===== config.mk =====
export PLATFORM = asap7
export DESIGN_NAME = alu_result_stage
export DESIGN_NICKNAME = d
export VERILOG_FILES = /design/src/rtl/alu_result_stage.sv
export SDC_FILE = /design/constraint.sdc
export NUM_CORES = 1
export LEC_CHECK = 0
export BUFFER_PORTS_ARGS = -buffer_cell BUFx2_ASAP7_75t_R
export CORE_ASPECT_RATIO = 2
export CORE_MARGIN = 1
export CORE_UTILIZATION = 45
export CORNER = TC
export DETAILED_ROUTE_END_ITERATION = 10
export GPL_ROUTABILITY_DRIVEN = 0
export PLACE_DENSITY_LB_ADDON = 0.12
export SYNTH_ARGS = -nofsm -noshare
export SYNTH_HDL_FRONTEND = slang
export SYNTH_SLANG_ARGS = --single-unit

===== constraint.sdc =====
# times in ps, capacitances in fF
create_clock -name clk -period 680 [get_ports clk]
set_input_delay 68 -clock clk [delete_from_list [all_inputs] [get_ports clk]]
set_output_delay 68 -clock clk [all_outputs]
set_load 3 [all_outputs]

===== src/rtl/alu_result_stage.sv =====
// alu_result_stage: 2-entry skid FIFO after the ALU with a conditional flags register.
// Define ALU_RESULT_STAGE_COND_EN to evaluate Cond and gate flag writes on it.
module alu_result_stage #(
    parameter int SIZE = 16
) (
    input  logic            clk,
    input  logic            rst_n,
    input  logic            in_valid,
    output logic            in_ready,
    input  logic [SIZE-1:0] Result,
    input  logic [3:0]      ALUFlags,
    input  logic            FlagWrite,
    input  logic [3:0]      Cond,
    output logic            out_valid,
    input  logic            out_ready,
    output logic [SIZE-1:0] out_result,
    output logic            out_condex,
    output logic [3:0]      out_flags,
    output logic [3:0]      flags_q
);
    typedef struct packed {
        logic [SIZE-1:0] res;
        logic            condex;
        logic [3:0]      flags;
    } entry_t;

    entry_t     mem_q [2];
    entry_t     mem_d [2];
    logic [1:0] cnt_q, cnt_d;
    logic       wr_ptr_q, wr_ptr_d;
    logic       rd_ptr_q, rd_ptr_d;
    logic       rdy_q;
    logic [3:0] flags_d;
    logic       condex, push, pop;

`ifdef ALU_RESULT_STAGE_COND_EN
    logic n, z, c, v, base;
    always_comb begin
        {n, z, c, v} = flags_q;
        base = (Cond[3:1] == 3'd0) ? z :
               (Cond[3:1] == 3'd1) ? c :
               (Cond[3:1] == 3'd2) ? n :
               (Cond[3:1] == 3'd3) ? v :
               (Cond[3:1] == 3'd4) ? (c & !z) :
               (Cond[3:1] == 3'd5) ? (n == v) :
               (Cond[3:1] == 3'd6) ? (!z & (n == v)) : 1'b1;
        // odd codes are the complement of the even one, except 111x which always passes
        condex = (&Cond[3:1]) ? 1'b1 : base ^ Cond[0];
    end
`else
    logic unused_cond;
    assign unused_cond = ^Cond;
    assign condex = 1'b1;
`endif

    // in_ready only looks at registered state, so it stays low until the first edge after reset
    assign in_ready   = rdy_q & (cnt_q != 2'd2);
    assign out_valid  = (cnt_q != 2'd0);
    assign out_result = mem_q[rd_ptr_q].res;
    assign out_condex = mem_q[rd_ptr_q].condex;
    assign out_flags  = mem_q[rd_ptr_q].flags;
    assign push       = in_valid & in_ready;
    assign pop        = out_valid & out_ready;

    always_comb begin
        mem_d    = mem_q;
        flags_d  = (push & FlagWrite & condex) ? ALUFlags : flags_q;
        wr_ptr_d = wr_ptr_q ^ push;
        rd_ptr_d = rd_ptr_q ^ pop;
        cnt_d    = cnt_q + {1'b0, push} - {1'b0, pop};
        if (push) mem_d[wr_ptr_q] = '{res: Result, condex: condex, flags: flags_d};
    end

    always_ff @(posedge clk or negedge rst_n) begin
        if (!rst_n) begin
            mem_q    <= '{default: '0};
            cnt_q    <= '0;
            wr_ptr_q <= 1'b0;
            rd_ptr_q <= 1'b0;
            rdy_q    <= 1'b0;
            flags_q  <= '0;
        end else begin
            mem_q    <= mem_d;
            cnt_q    <= cnt_d;
            wr_ptr_q <= wr_ptr_d;
            rd_ptr_q <= rd_ptr_d;
            rdy_q    <= 1'b1;
            flags_q  <= flags_d;
        end
    end
endmodule


* After elaboration in Yosys (flattened, before gate mapping) *
Index checks and enable logic that the tools add are counted.

cells by class
  add/sub/neg operators = 2
  $lt $le $gt $ge = 3
  bitwise gates (word level) = 8
  equal/unequal tests = 1
  reduce and logical (&&, ||, !) cells = 2
  muxes and demuxes = 7

operators with widths
  cell                                                        count
  two-way mux 21 bit                                          4
  bitwise mux 42 bit                                          1
  demux 21 bit (select 1 bit)                                 1
  bitwise AND 1 bit                                           4
  greater-or-equal comparator 2 bit, second input constant    2
  two-way mux 4 bit                                           1
  inverter 1 -> 2 bit                                         2
  adder 2 x 1 -> 2 bit                                        1
  less-than comparator 2 x 1 -> 1 bit, second input constant  1
  inequality test 2 bit, second input constant                1
  nonzero test 2 bit                                          1
  subtractor 2 x 1 -> 2 bit                                   1
  bitwise XOR 1 bit                                           2
  logical AND 1 bit                                           1

storage, ports and cells
  bits in registers = 51
  word-level logic and storage cells = 34

* Longest topological paths before layout *
Gate-level depths: netlist of run 1.

  depth in word-level cells = 6
  depth in mapped cells = 6
  depth with buffers taken out = 4

* Least setup slack after synthesis of run 1 *
Ideal clock, no wire load.

  path kind = reg2out
  start point = register rd_ptr_q
  end point = output out_flags[0]
  path slack = 447.9 ps
  arrival = 164.1 ps
  stages on the path, launching flop included = 5
  data required time = 612.0 ps
  cell sequence = DFFASRHQNx1 BUFx2 BUFx2 NAND2x1 OA21x2

on the way
  cells in the longest elaborated chain, start to end = 4

RTL lines
  what                                                   RTL line  RTL
  start, declared                                        31        logic rd_ptr_q, rd_ptr_d;
  start signal, assigned                                 86        rd_ptr_q <= rd_ptr_d;
  inverter 1 -> 2 bit (implied by the code)              61        assign out_flags = mem_q[rd_ptr_q].flags;
  two-way mux 21 bit (implied by the code) (3 in a row)  61
  end, declared                                          18        output logic [3:0] out_flags,

Every way passes these cells. The select of a mux whose other input is x is not followed.

* Worst setup path in the final report of run 1 *
  start point = register rd_ptr_q
  end point = output out_result[2]

on the way
  cells in the longest elaborated chain, start to end = 4

RTL lines
  what                                       RTL line  RTL
  inverter 1 -> 2 bit (implied by the code)  59        assign out_result = mem_q[rd_ptr_q].res;
  two-way mux 21 bit (3 in a row)            n/a
  end, declared                              16        output logic [SIZE-1:0] out_result,

Every way passes these cells. The select of a mux whose other input is x is not followed.

==> results of run 1 <==
==> state kept, by name, indices dropped and copies added (netlist names) <==
name / count
mem_q: 42
flags_q: 4
cnt_q: 2
rd_ptr_q: 1
rdy_q: 1
wr_ptr_q: 1
==> synth_stat cells <==
cell	n	share of area
DFFASRHQNx1	51	0.49
INVx1	50	0.056
AND3x1	40	0.089
AO21x2	30	0.078
NAND2x1	28	0.062
OA21x2	26	0.067
BUFx2	12	0.022
AO21x1	7	0.016
AO22x2	6	0.022
BUFx6f	4	0.015
BUFx12f	3	0.020
AOI22x1	2	0.0074
INVx2	2	0.0030
NAND2x2	2	0.0074
OA211x2	2	0.0059
OAI21x1	2	0.0059
OR3x1	2	0.0044
XNOR2x2	2	0.0082
AND2x2	1	0.0022
AND4x1	1	0.0026
AO211x2	1	0.0059
AO32x1	1	0.0030
AOI211x1	1	0.0044
TIEHIx1	1	0.0011
==> per-layer routing <==
metal | wire, um | GRT usage | up-vias
M6 | 0 | 0 | 0
M1 | - | - | 1026
M7 | 0 | 0 | -
M2 | 268 | 0.144 | 1539
M5 | 29 | 0.0278 | 0
M3 | 390 | 0.160 | 122
M4 | 49 | 0.0210 | 30
==> cells by family after synthesis <==
kind of cell    after synthesis  share of synthesized area
compound gates               78                      0.216
buf+inv                      71                      0.116
xor+xnor                      2                    0.00815
other cells                   1                    0.00111
simple gates                 74                      0.168
flops                        51                      0.491
==> per-stage QoR <==
| step | cell area, um^2 | std cells |
|---|---|---|
| global placement | 46.0 | 458 |
| global route | 46.9 | 466 |
| detailed placement | 46.0 | 458 |
| floorplan | 41.6 | 328 |
| CTS | 46.9 | 466 |
| finish | 46.9 | 466 |
==> worst reg2reg max path: stages (launching register included) <==
cell and delay, ps:
DFFASRHQNx1 80, INVx2 16, OA211x2 98, NAND2x2 102
AO22x2 46
==> path summary, 6_finish.rpt <==
| kind | from | cells past startpoint | end | slack [ps] |
|---|---|---|---|---|
| max in group asynchronous | rst_n | 1 | mem_q[39] | 585 |
| hold / removal | Result[2] | 2 | mem_q[28] | 30 |
| min in group asynchronous | rst_n | 1 | mem_q[11] | 51 |
| hold reg to reg | mem_q[0] | 1 | mem_q[0] | 57 |
| setup / recovery | rd_ptr_q | 4 | out_result[2] | 266 |
| setup reg to reg | rdy_q | 4 | mem_q[2] | 321 |
==> cell type report <==
type | instances | area, um^2 | share of cell area
sequential | 51 | 19.3 | 0.412
inverter | 52 | 2.30 | 0.0491
tie | 52 | 2.27 | 0.0485
clock buffer | 8 | 0.860 | 0.0184
timing repair buffer | 53 | 3.89 | 0.0830
tap | 96 | 2.80 | 0.0597
multi-input combinational | 154 | 15.4 | 0.329
==> power groups by stage <==
stage / logic (W) / registers [W] / clock network (W)
2_1_floorplan: 0.000185 / 0.000161 / 0
3_3_place_gp: 0.000215 / 0.000176 / 0
3_5_place_dp: 0.000215 / 0.000176 / 0
4_1_cts: 0.000217 / 0.000173 / 0.0000509
5_1_grt: 0.000226 / 0.000176 / 0.0000532
6_report: 0.000215 / 0.000173 / 0.0000497
==> summary.md, run 1 <==
| Metric | Value |
|---|---|
| Port Buffers | 51 |
| Grt total ovfl | 0 |
| Comb power frac | 0.492 |
| Largest net degree at the start of global routing | 52 |
| Critical Path AT | 346 ps |
| Startpoint Class | flop |
| Avg Cell Area, Syn | 0.142 um^2 |
| First-pass GRT wire length | 1230 um |
| Area Growth Syn to Fin | 19.2% |
| Clock network power share | 0.113 |
| Pre-CTS worst setup slack | 330 ps |
| Core outline area | 84.7 um^2 |
| Seq pwr share | 0.395 |
| Synth Instances | 277 |
| Fmax | 2.42 GHz |
| Final Skew | 3.43 ps |
| Worst-Margin Slew | 222 ps |
| Diode count | 0 |
| Worst path bufs/invs | 2 |
| DR vias | 2717 |
| Routed len/inst | 1.58 um |
| Peak supply drop | 1650 uV |
| Skew-Pair Late Insertion Delay | 58 ps |
| Run status | complete, no violations |
| Pre-Repair DR Iteration Count | 2 |
| Die width | 8.61 um |
| Final nets | 398 |
| RSZ-0062 raised after global routing | no |
| Element type at the critical path end | primary output |
| Gr usage total | 0.0726 |
| Synthesized flop and latch total | 51 |
| Total wire length | 738 um |
| Final WS setup | 266 ps |
| Die ar. | 131 um^2 |
| H-tree Lvls | 2 |
| Slew margin rel. | 0.306 |
| CP Data Required Time | 612 ps |
| HPWL Detailed | 478 um |
| Mapped Area | 39.3 um^2 |
| Int Pwr | 0.000271 W |
| Die Height | 15.2 um |
| Max cap viols | 0 |
| P per Cell Area | 9340 nW/um^2 |
| Overall Power | 0.000438 W |
| Crit path max-delay family | flip-flops |
| Final Cycle Share | 0.608 |
| Rows | 48 |
| TritonCTS clock tree | done |
| Final Hold Viols | 0 |
| Worst stage delay on the critical path | 132 ps |
| Critical path type | reg2out |
| CTS Sinks | 51 |
| Drt drc | 0 |
| Pleak | 28.5 nW |
| Hold crit path type | in2reg |
| Unique cell type count in the Yosys netlist | 24 |
| Iter 0 DRT Violations | 47 |
| Net Sw Frac | 0.381 |
| Clock Pin Slew Worst Setup and Hold Paths | 27 ps |
| Max-slew violations | 0 |
| Clock buffer depth | 2 |
| Critical-path top delay cell | DFFASRHQNx1 |
| Hold_buf cts | 0 |
| # resized after CTS | 0 |
| Setup_tns | 0 ps |
| Fillers | 496 |
| CTS buffer count | 5 |
| WHS | 30.2 ps |
| Initial Utilization | 0.465 |
| Setup Buffers After CTS | 0 |
| Sequential fraction of the synthesis area | 0.491 |
| Clock Root Buffer | BUFx4 |
| Leading cell type in the layout, fill and taps excluded | BUFx2 |
| Commonest cells after routing, fill and taps aside | BUFx2, TIEHIx1, DFFASRHQNx1 |
| Share of layout cells above drive strength 1 | 0.359 |
| Yosys warns | 1 |
| CP cell instances | BUFx3, NAND2x1, OA21x2, BUFx2 |
| Antenna viol nets, final | 0 |
| Final min period | 414 ps |
| Setup violators final | 0 |
| Crit path max fanout | 23 |
| Via density | 5.83 |
| Vias in the first global route | 2625 |
| Post-layout util | 0.554 |
| Num ports | 56 |
| Net Sw Power | 0.000167 W |
Note: power is estimated with default switching activity, not from simulation.
==> run 2, diff against run 1 <==
- clock period: 680 -> 380 ps (I/O delays scaled with it)
==> run 2 against run 1 <==
Hold slack got worse by 27 ps. Critical path type is now reg2reg. Die area did not move. Sequential share of layout area down 0.52 points. Sequential power rose by 65%. Clock skew grew 1.0 ps. Critical endpoint is now mem_q[23]. Routed wire length is 0.68% lower. Setup slack got worse by 170 ps. Register-to-register slack worse by 230 ps. Critical path depth grew 1. Global-route usage about the same. Clock-buffer cell count down 1. Cell count is 1.3% higher.
==> summary.md, run 2 (synthesis gave the netlist of run 1 again) <==
| Metric | Value |
|---|---|
| Run status | complete, no violations |
| Crit path max-delay family | compound AO/OA/AOI/OAI gates |
| Critical path type | reg2reg |
| Crit path max fanout | 16 (-30%) |
| Final nets | 405 (+1.8%) |
| Skew-Pair Late Insertion Delay | 59 ps (about the same) |
| Post-layout util | 0.561 (+0.00706) |
| Vias in the first global route | 2576 (-1.9%) |
| Layout Cells excl Fill | 472 (+1.3%) |
| H-tree Lvls | 2 (unchanged) |
| Grt total ovfl | 0 (unchanged) |
| Largest net degree at the start of global routing | 52 (unchanged) |
| HPWL Detailed | 499 um (+4.3%) |
| P per Cell Area | 16600 nW/um^2 (+78%) |
| Area Growth Syn to Fin | 20.7% |
| Worst path bufs/invs | 2 (unchanged) |
| Routed len/inst | 1.55 um (-1.9%) |
| WHS | 2.71 ps (-27.5 ps) |
| Biggest regs | mem_q (42), flags_q (4), cnt_q (2) |
| Die width | 8.61 um (unchanged) |
| Gr usage total | 0.0727 (+0.0000940) |
| CP cell instances | INVx2, OA211x2, BUFx3, AO21x1, AO22x2 |
| TritonCTS clock tree | done |
| Slew margin rel. | 0.295 (-0.0108) |
| Largest Register | mem_q |
| Initial Utilization | 0.465 (unchanged) |
| Diode count | 0 (unchanged) |
| Setup Buffers After CTS | 0 (unchanged) |
| Pre-Repair DR Iteration Count | 4 (+2) |
| Final Skew | 4.45 ps (+1.02 ps) |
| Hold_sp | Result[2] |
| Die Height | 15.2 um (unchanged) |
| Hold crit path type | in2reg |
| Clock Root Buffer | BUFx4 |
| Fmax | 3.48 GHz |
| Critical Path AT | 330 ps (-15 ps) |
| CTS buffer count | 5 (unchanged) |
| Num ports | 56 (unchanged) |
| Final Hold Viols | 0 (unchanged) |
| Worst stage delay on the critical path | 82 ps (-49 ps) |
| Share of layout cells above drive strength 1 | 0.370 (+0.0102) |
| Total wire length | 733 um (-0.68%) |
| Rows | 48 (unchanged) |
| Commonest cells after routing, fill and taps aside | BUFx2, TIEHIx1, DFFASRHQNx1 |
| Setup violators final | 0 (unchanged) |
| Antenna viol nets, final | 0 (unchanged) |
| Critical-path top delay cell | DFFASRHQNx1 |
| CTS Sinks | 51 (unchanged) |
| Peak supply drop | 2790 uV (+69%) |
| Via density | 5.69 (-2.4%) |
| Final Cycle Share | 0.755 |
| Max reg flops | 42 (unchanged) |
| Worst-Margin Slew | 225 ps (+3.47 ps) |
| Clock buffer depth | 2 (unchanged) |
| Drt drc | 0 (unchanged) |
| Leading cell type in the layout, fill and taps excluded | BUFx2 |
| RSZ-0062 raised after global routing | no |
| Number of cells after detailed placement | 462 (+0.87%) |
| Element type at the critical path end | flop |
| Iter 0 DRT Violations | 26 (-45%) |
| Multi-input combinational cell area | 15.4 um^2 (unchanged) |
| DR vias | 2687 (-1.1%) |
| Setup_tns | 0 ps (unchanged) |
| Final min period | 287 ps |
| Max cap viols | 0 (unchanged) |
| Die ar. | 131 um^2 (unchanged) |
| Core outline area | 84.7 um^2 (unchanged) |
| CP Data Required Time | 423 ps (-189 ps) |
| Reg2reg start | cnt_q[0] |
| Fillers | 492 (-0.81%) |
| Max-slew violations | 0 (unchanged) |
| Pleak | 29.2 nW (+2.7%) |
| Clock Pin Slew Worst Setup and Hold Paths | 25 ps (-3 ps) |
| Port Buffers | 51 (unchanged) |
| FF+latch area | 19.3 um^2 (unchanged) |
| Startpoint Class | flop |
| First-pass GRT wire length | 1220 um (-1.1%) |
| Critical Path Source | cnt_q[0] |
-- run 2: cell count changes in the layout (fill, tap and decap cells not counted), sizes merged --
cell | previous run | this run
BUF | 61 | 67
-- run 2: cell type report --
type / count / area share
inverter: 52 / 0.0485
clock buffer: 7 / 0.0187
tie: 52 / 0.0479
tap: 96 / 0.0590
timing repair buffer: 60 / 0.0940
multi-input combinational: 154 / 0.325
sequential: 51 / 0.407
-- run 2: through the flow --
| step | total power [W] | cell area, um^2 | setup WS [ps] |
|---|---|---|---|
| 6_report | 0.000790 | 47.5 | 93.0 |
| 2_1_floorplan | 0.000620 | 41.6 | 148 |
| 4_1_cts | 0.000796 | 47.5 | 94.1 |
| 3_5_place_dp | 0.000704 | 46.4 | 95.3 |
| 3_3_place_gp | 0.000702 | 46.4 | 99.1 |
| 5_1_grt | 0.000821 | 47.5 | 83.5 |
-- run 2: per-layer routing --
| metal | GRT usage | up-vias | routed length [um] |
|---|---|---|---|
| M1 | - | 1039 | - |
| M2 | 0.147 | 1479 | 264 |
| M3 | 0.157 | 138 | 386 |
| M4 | 0.0210 | 31 | 51 |
| M5 | 0.0291 | 0 | 31 |
| M6 | 0 | 0 | 0 |
| M7 | 0 | - | 0 |
-- run 2: what timing repair did --
| item | CTS | global route |
|---|---|---|
| hold endpoints to repair | 3 | 0 |
| resized for setup | 0 | 0 |
| hold buffers | 3 | 0 |
-- run 2: worst paths after layout --
kind                             endpoint  slack (ps)  cells after the start
worst max-delay path            mem_q[23]          93                      5
worst min-delay path            mem_q[28]           3                      2
worst max register to register  mem_q[23]          93                      5
worst min register to register   mem_q[0]          57                      1
max in group asynchronous       mem_q[22]         317                      1
min in group asynchronous       mem_q[10]          21                      1
-- run 2: report_power, final --
group          internal [W]  switching [W]  leakage [nW]
logic              0.000198       0.000214          19.2
clock network     0.0000438      0.0000485          1.14
registers          0.000249      0.0000368          8.84
==> run 3, diff against run 2 <==
- ABC_AREA: not set -> 1
- clock period: 380 -> 285 ps (I/O delays scaled with it)
==> run 3 against run 2 <==
Critical path depth shrank 1. Hold slack improved by 3.9 ps. First-iteration DRC count up 54%. Register-to-register slack worse by 68 ps. Global-route usage increased by 0.10 points. Sequential share of layout area about the same. Die area down 4.8%. Routed wire length decreased by 6.7%. Flip-flop and latch count is the same. Core utilization grew 2.7 points. Non-clock buffer count increased by 20. Sequential power increased by 42%. Critical endpoint is now out_flags[1].
==> summary.md, run 3 <==
| Metric | Value |
|---|---|
| Startpoint Class | flop |
| Share of layout cells above drive strength 1 | 0.330 (-0.0399) |
| Design Area, Final | 47.5 um^2 (about the same) |
| CTS Sinks | 51 (unchanged) |
| DR vias | 2493 (-7.2%) |
| Hold crit path type | in2reg |
| HPWL Detailed | 493 um (-1.3%) |
| Ys flop type | DFFASRHQNx1 |
| Sequential fraction of the synthesis area | 0.522 (+0.0308) |
| Num ports | 56 (unchanged) |
| Run status | complete, no violations |
| Cell taking the most area after synthesis | DFFASRHQNx1 |
| Fmax | 3.75 GHz |
| Clock Root Buffer | BUFx4 |
| Setup violators final | 0 (unchanged) |
| Top cells by count, synth | DFFASRHQNx1, INVx1, AO21x1, NAND2x1 |
| Iter 0 DRT Violations | 40 (+54%) |
| Commonest cells after routing, fill and taps aside | BUFx2, TIEHIx1, DFFASRHQNx1 |
| Post-synthesis adder-cell area fraction | 0 (unchanged) |
| Biggest regs | mem_q (42), flags_q (4), cnt_q (2) |
| # resized after CTS | 0 (unchanged) |
| Port Buffers | 51 (unchanged) |
| Final nets | 404 (-0.25%) |
| Max-slew violations | 0 (unchanged) |
| Pleak | 29.8 nW (+1.9%) |
| Max cap viols | 0 (unchanged) |
| Antenna viol nets, final | 0 (unchanged) |
| Synthesized flop and latch total | 51 (unchanged) |
| Final min period | 266 ps |
| Die ar. | 125 um^2 (-4.8%) |
| Final Cycle Share | 0.935 |
| Core outline area | 80.9 um^2 (-4.5%) |
| RSZ-0062 raised after global routing | no |
| Slew margin rel. | 0.268 (-0.0277) |
| Number of cells after detailed placement | 442 (-4.3%) |
| Setup_tns | 0 ps (unchanged) |
| Main combinational cell family by area after synthesis | compound AO/OA/AOI/OAI gates |
| M4 routed WL | 58 um (+14%) |
| P per Cell Area | 23000 nW/um^2 (+38%) |
| Critical path type | reg2out |
| Peak supply drop | 4470 uV (+60%) |
| Avg Cell Area, Syn | 0.147 um^2 (+3.9%) |
| Crit path max fanout | 12 (-4) |
| Vias in the first global route | 2568 (-0.31%) |
| Worst-Margin Slew | 234 ps (+8.85 ps) |
| Count leader, synth | DFFASRHQNx1 |
| Total wire length | 684 um (-6.7%) |
| Leading cell type in the layout, fill and taps excluded | BUFx2 |
| CP Data Required Time | 257 ps (-167 ps) |
| Hold_buf cts | 20 (+17) |
| Clock buffer depth | 2 (unchanged) |
| Synth Instances | 251 (-9.4%) |
| Routed wl M3 | 379 um (-1.8%) |
| Grt total ovfl | 0 (unchanged) |
| Wl on M2 | 219 um (-17%) |
| Placed cell areas | 45.1 um^2 (-2.7%) |
| Pre-CTS worst setup slack | 23.6 ps (-71.6 ps) |
| Unique cell type count in the Yosys netlist | 20 (-17%) |
| Die Height | 14.8 um (-2.6%) |
| Rows | 47 (-2.1%) |
| Routed len/inst | 1.46 um (-6.3%) |
| Mapped Area | 37.0 um^2 (-5.9%) |
| H-tree Lvls | 2 (unchanged) |
| Complex-gate fraction of the synthesized area | 0.202 (-0.0141) |
| Via density | 5.30 (-6.8%) |
| Die width | 8.41 um (-2.3%) |
| Skew-Pair Late Insertion Delay | 58 ps (about the same) |
| Largest Register | mem_q |
| Yosys warns | 1 (unchanged) |
| Drt drc | 0 (unchanged) |
| Initial Utilization | 0.458 (-0.00672) |
| Largest net degree at the start of global routing | 52 (unchanged) |
| Diode count | 0 (unchanged) |
| Final WS setup | 18.7 ps (-74.3 ps) |
| Layout Cells excl Fill | 470 (-0.42%) |
| Fraction of registers with async set or reset after synthesis | 1.00 (unchanged) |
| Final Hold Viols | 0 (unchanged) |
| First-pass GRT wire length | 1160 um (-5.3%) |
| Setup Buffers After CTS | 0 (unchanged) |
| Xor and xnor area share after synthesis | 0.0173 (+0.00918) |
| Element type at the critical path end | primary output |
| Critical Path AT | 238 ps (-92 ps) |
| Pre-Repair DR Iteration Count | 4 (unchanged) |
| Largest cells by area after synthesis | DFFASRHQNx1, AO21x1, NAND2x1, AOI21x1, OA21x2 |
| Area Growth Syn to Fin | 28.3% |
| Gr usage total | 0.0737 (+0.000999) |
| Simple-Gate Fraction of Synth Area | 0.178 (+0.00973) |
| Top cell type's share of synthesized area | 0.522 (+0.0308) |
| Max reg flops | 42 (unchanged) |
| WHS | 6.58 ps (+3.87 ps) |
| TritonCTS clock tree | done |
| CTS buffer count | 5 (unchanged) |
| Final Skew | 3.62 ps (-0.828 ps) |
| Clock Pin Slew Worst Setup and Hold Paths | 28 ps (+3 ps) |
run 3: cell types whose count changed in the layout (fill, tap and decap cells not counted), moves of 4 or more:
| cell | change |
|---|---|
| AND2x2 | +12 |
| AND3x1 | -23 |
| AO21x1 | +25 |
| AO21x2 | -30 |
| AO22x2 | -6 |
| AOI21x1 | +16 |
| BUFx2 | +18 |
| INVx1 | -17 |
| NAND2x1 | -5 |
| NOR2x1 | +17 |
| OA21x2 | -10 |
| OAI21x1 | +8 |
| XOR2x2 | +4 |
run 3: metrics by stage:
step	util	power [W]
floorplan	-	0.000852
global placement	0.558	0.000971
CTS	0.587	0.00110
detailed placement	0.558	0.000975
global route	0.587	0.00114
finish	0.587	0.00109
run 3: path summary, 6_finish.rpt:
check / slack (ps) / endpoint / startpoint / cells past startpoint
worst max-delay path: 19 / out_flags[1] / rd_ptr_q / 4
worst min-delay path: 7 / mem_q[20] / Result[15] / 3
worst max register to register: 25 / mem_q[13] / rdy_q / 7
worst min register to register: 55 / mem_q[25] / mem_q[25] / 1
max in group asynchronous: 226 / mem_q[25] / rst_n / 1
min in group asynchronous: 7 / mem_q[15] / rst_n / 1
run 3: report_power, final:
group	switching, W	total [W]	internal [W]	leakage (nW)
Sequential	0.0000612	0.000406	0.000345	9.40
Clock	0.0000641	0.000123	0.0000588	1.14
Combinational	0.000300	0.000563	0.000263	19.2
run 3: layout make-up:
| cell class | instances | area [um^2] |
|---|---|---|
| timing repair buffer | 80 | 6.02 |
| sequential | 51 | 19.3 |
| fill | 476 | 33.4 |
| inverter | 34 | 1.50 |
| tap | 94 | 2.74 |
| clock buffer | 8 | 0.933 |
| tie | 52 | 2.27 |
| multi-input combinational | 151 | 14.7 |
run 3: kinds of logic after synthesis:
logic type,Yosys count
simple gates,73
compound gates,74
flops,51
buf+inv,48
xor+xnor,4
other cells,1
run 3: critical path: stages, from the launching register on:
cell,delay [ps]
DFFASRHQNx1,73
BUFx3,38
AND2x2,28
AOI21x1,11
BUFx2,26
run 3: per-layer routing:
| metal | global-route usage | vias to the layer above | part of all wire |
|---|---|---|---|
| M1 | - | 991 | - |
| M2 | 0.134 | 1373 | 0.32 |
| M3 | 0.165 | 101 | 0.55 |
| M4 | 0.0300 | 28 | 0.085 |
| M5 | 0.0273 | 0 | 0.037 |
| M6 | 0 | 0 | 0 |
| M7 | 0 | - | 0 |
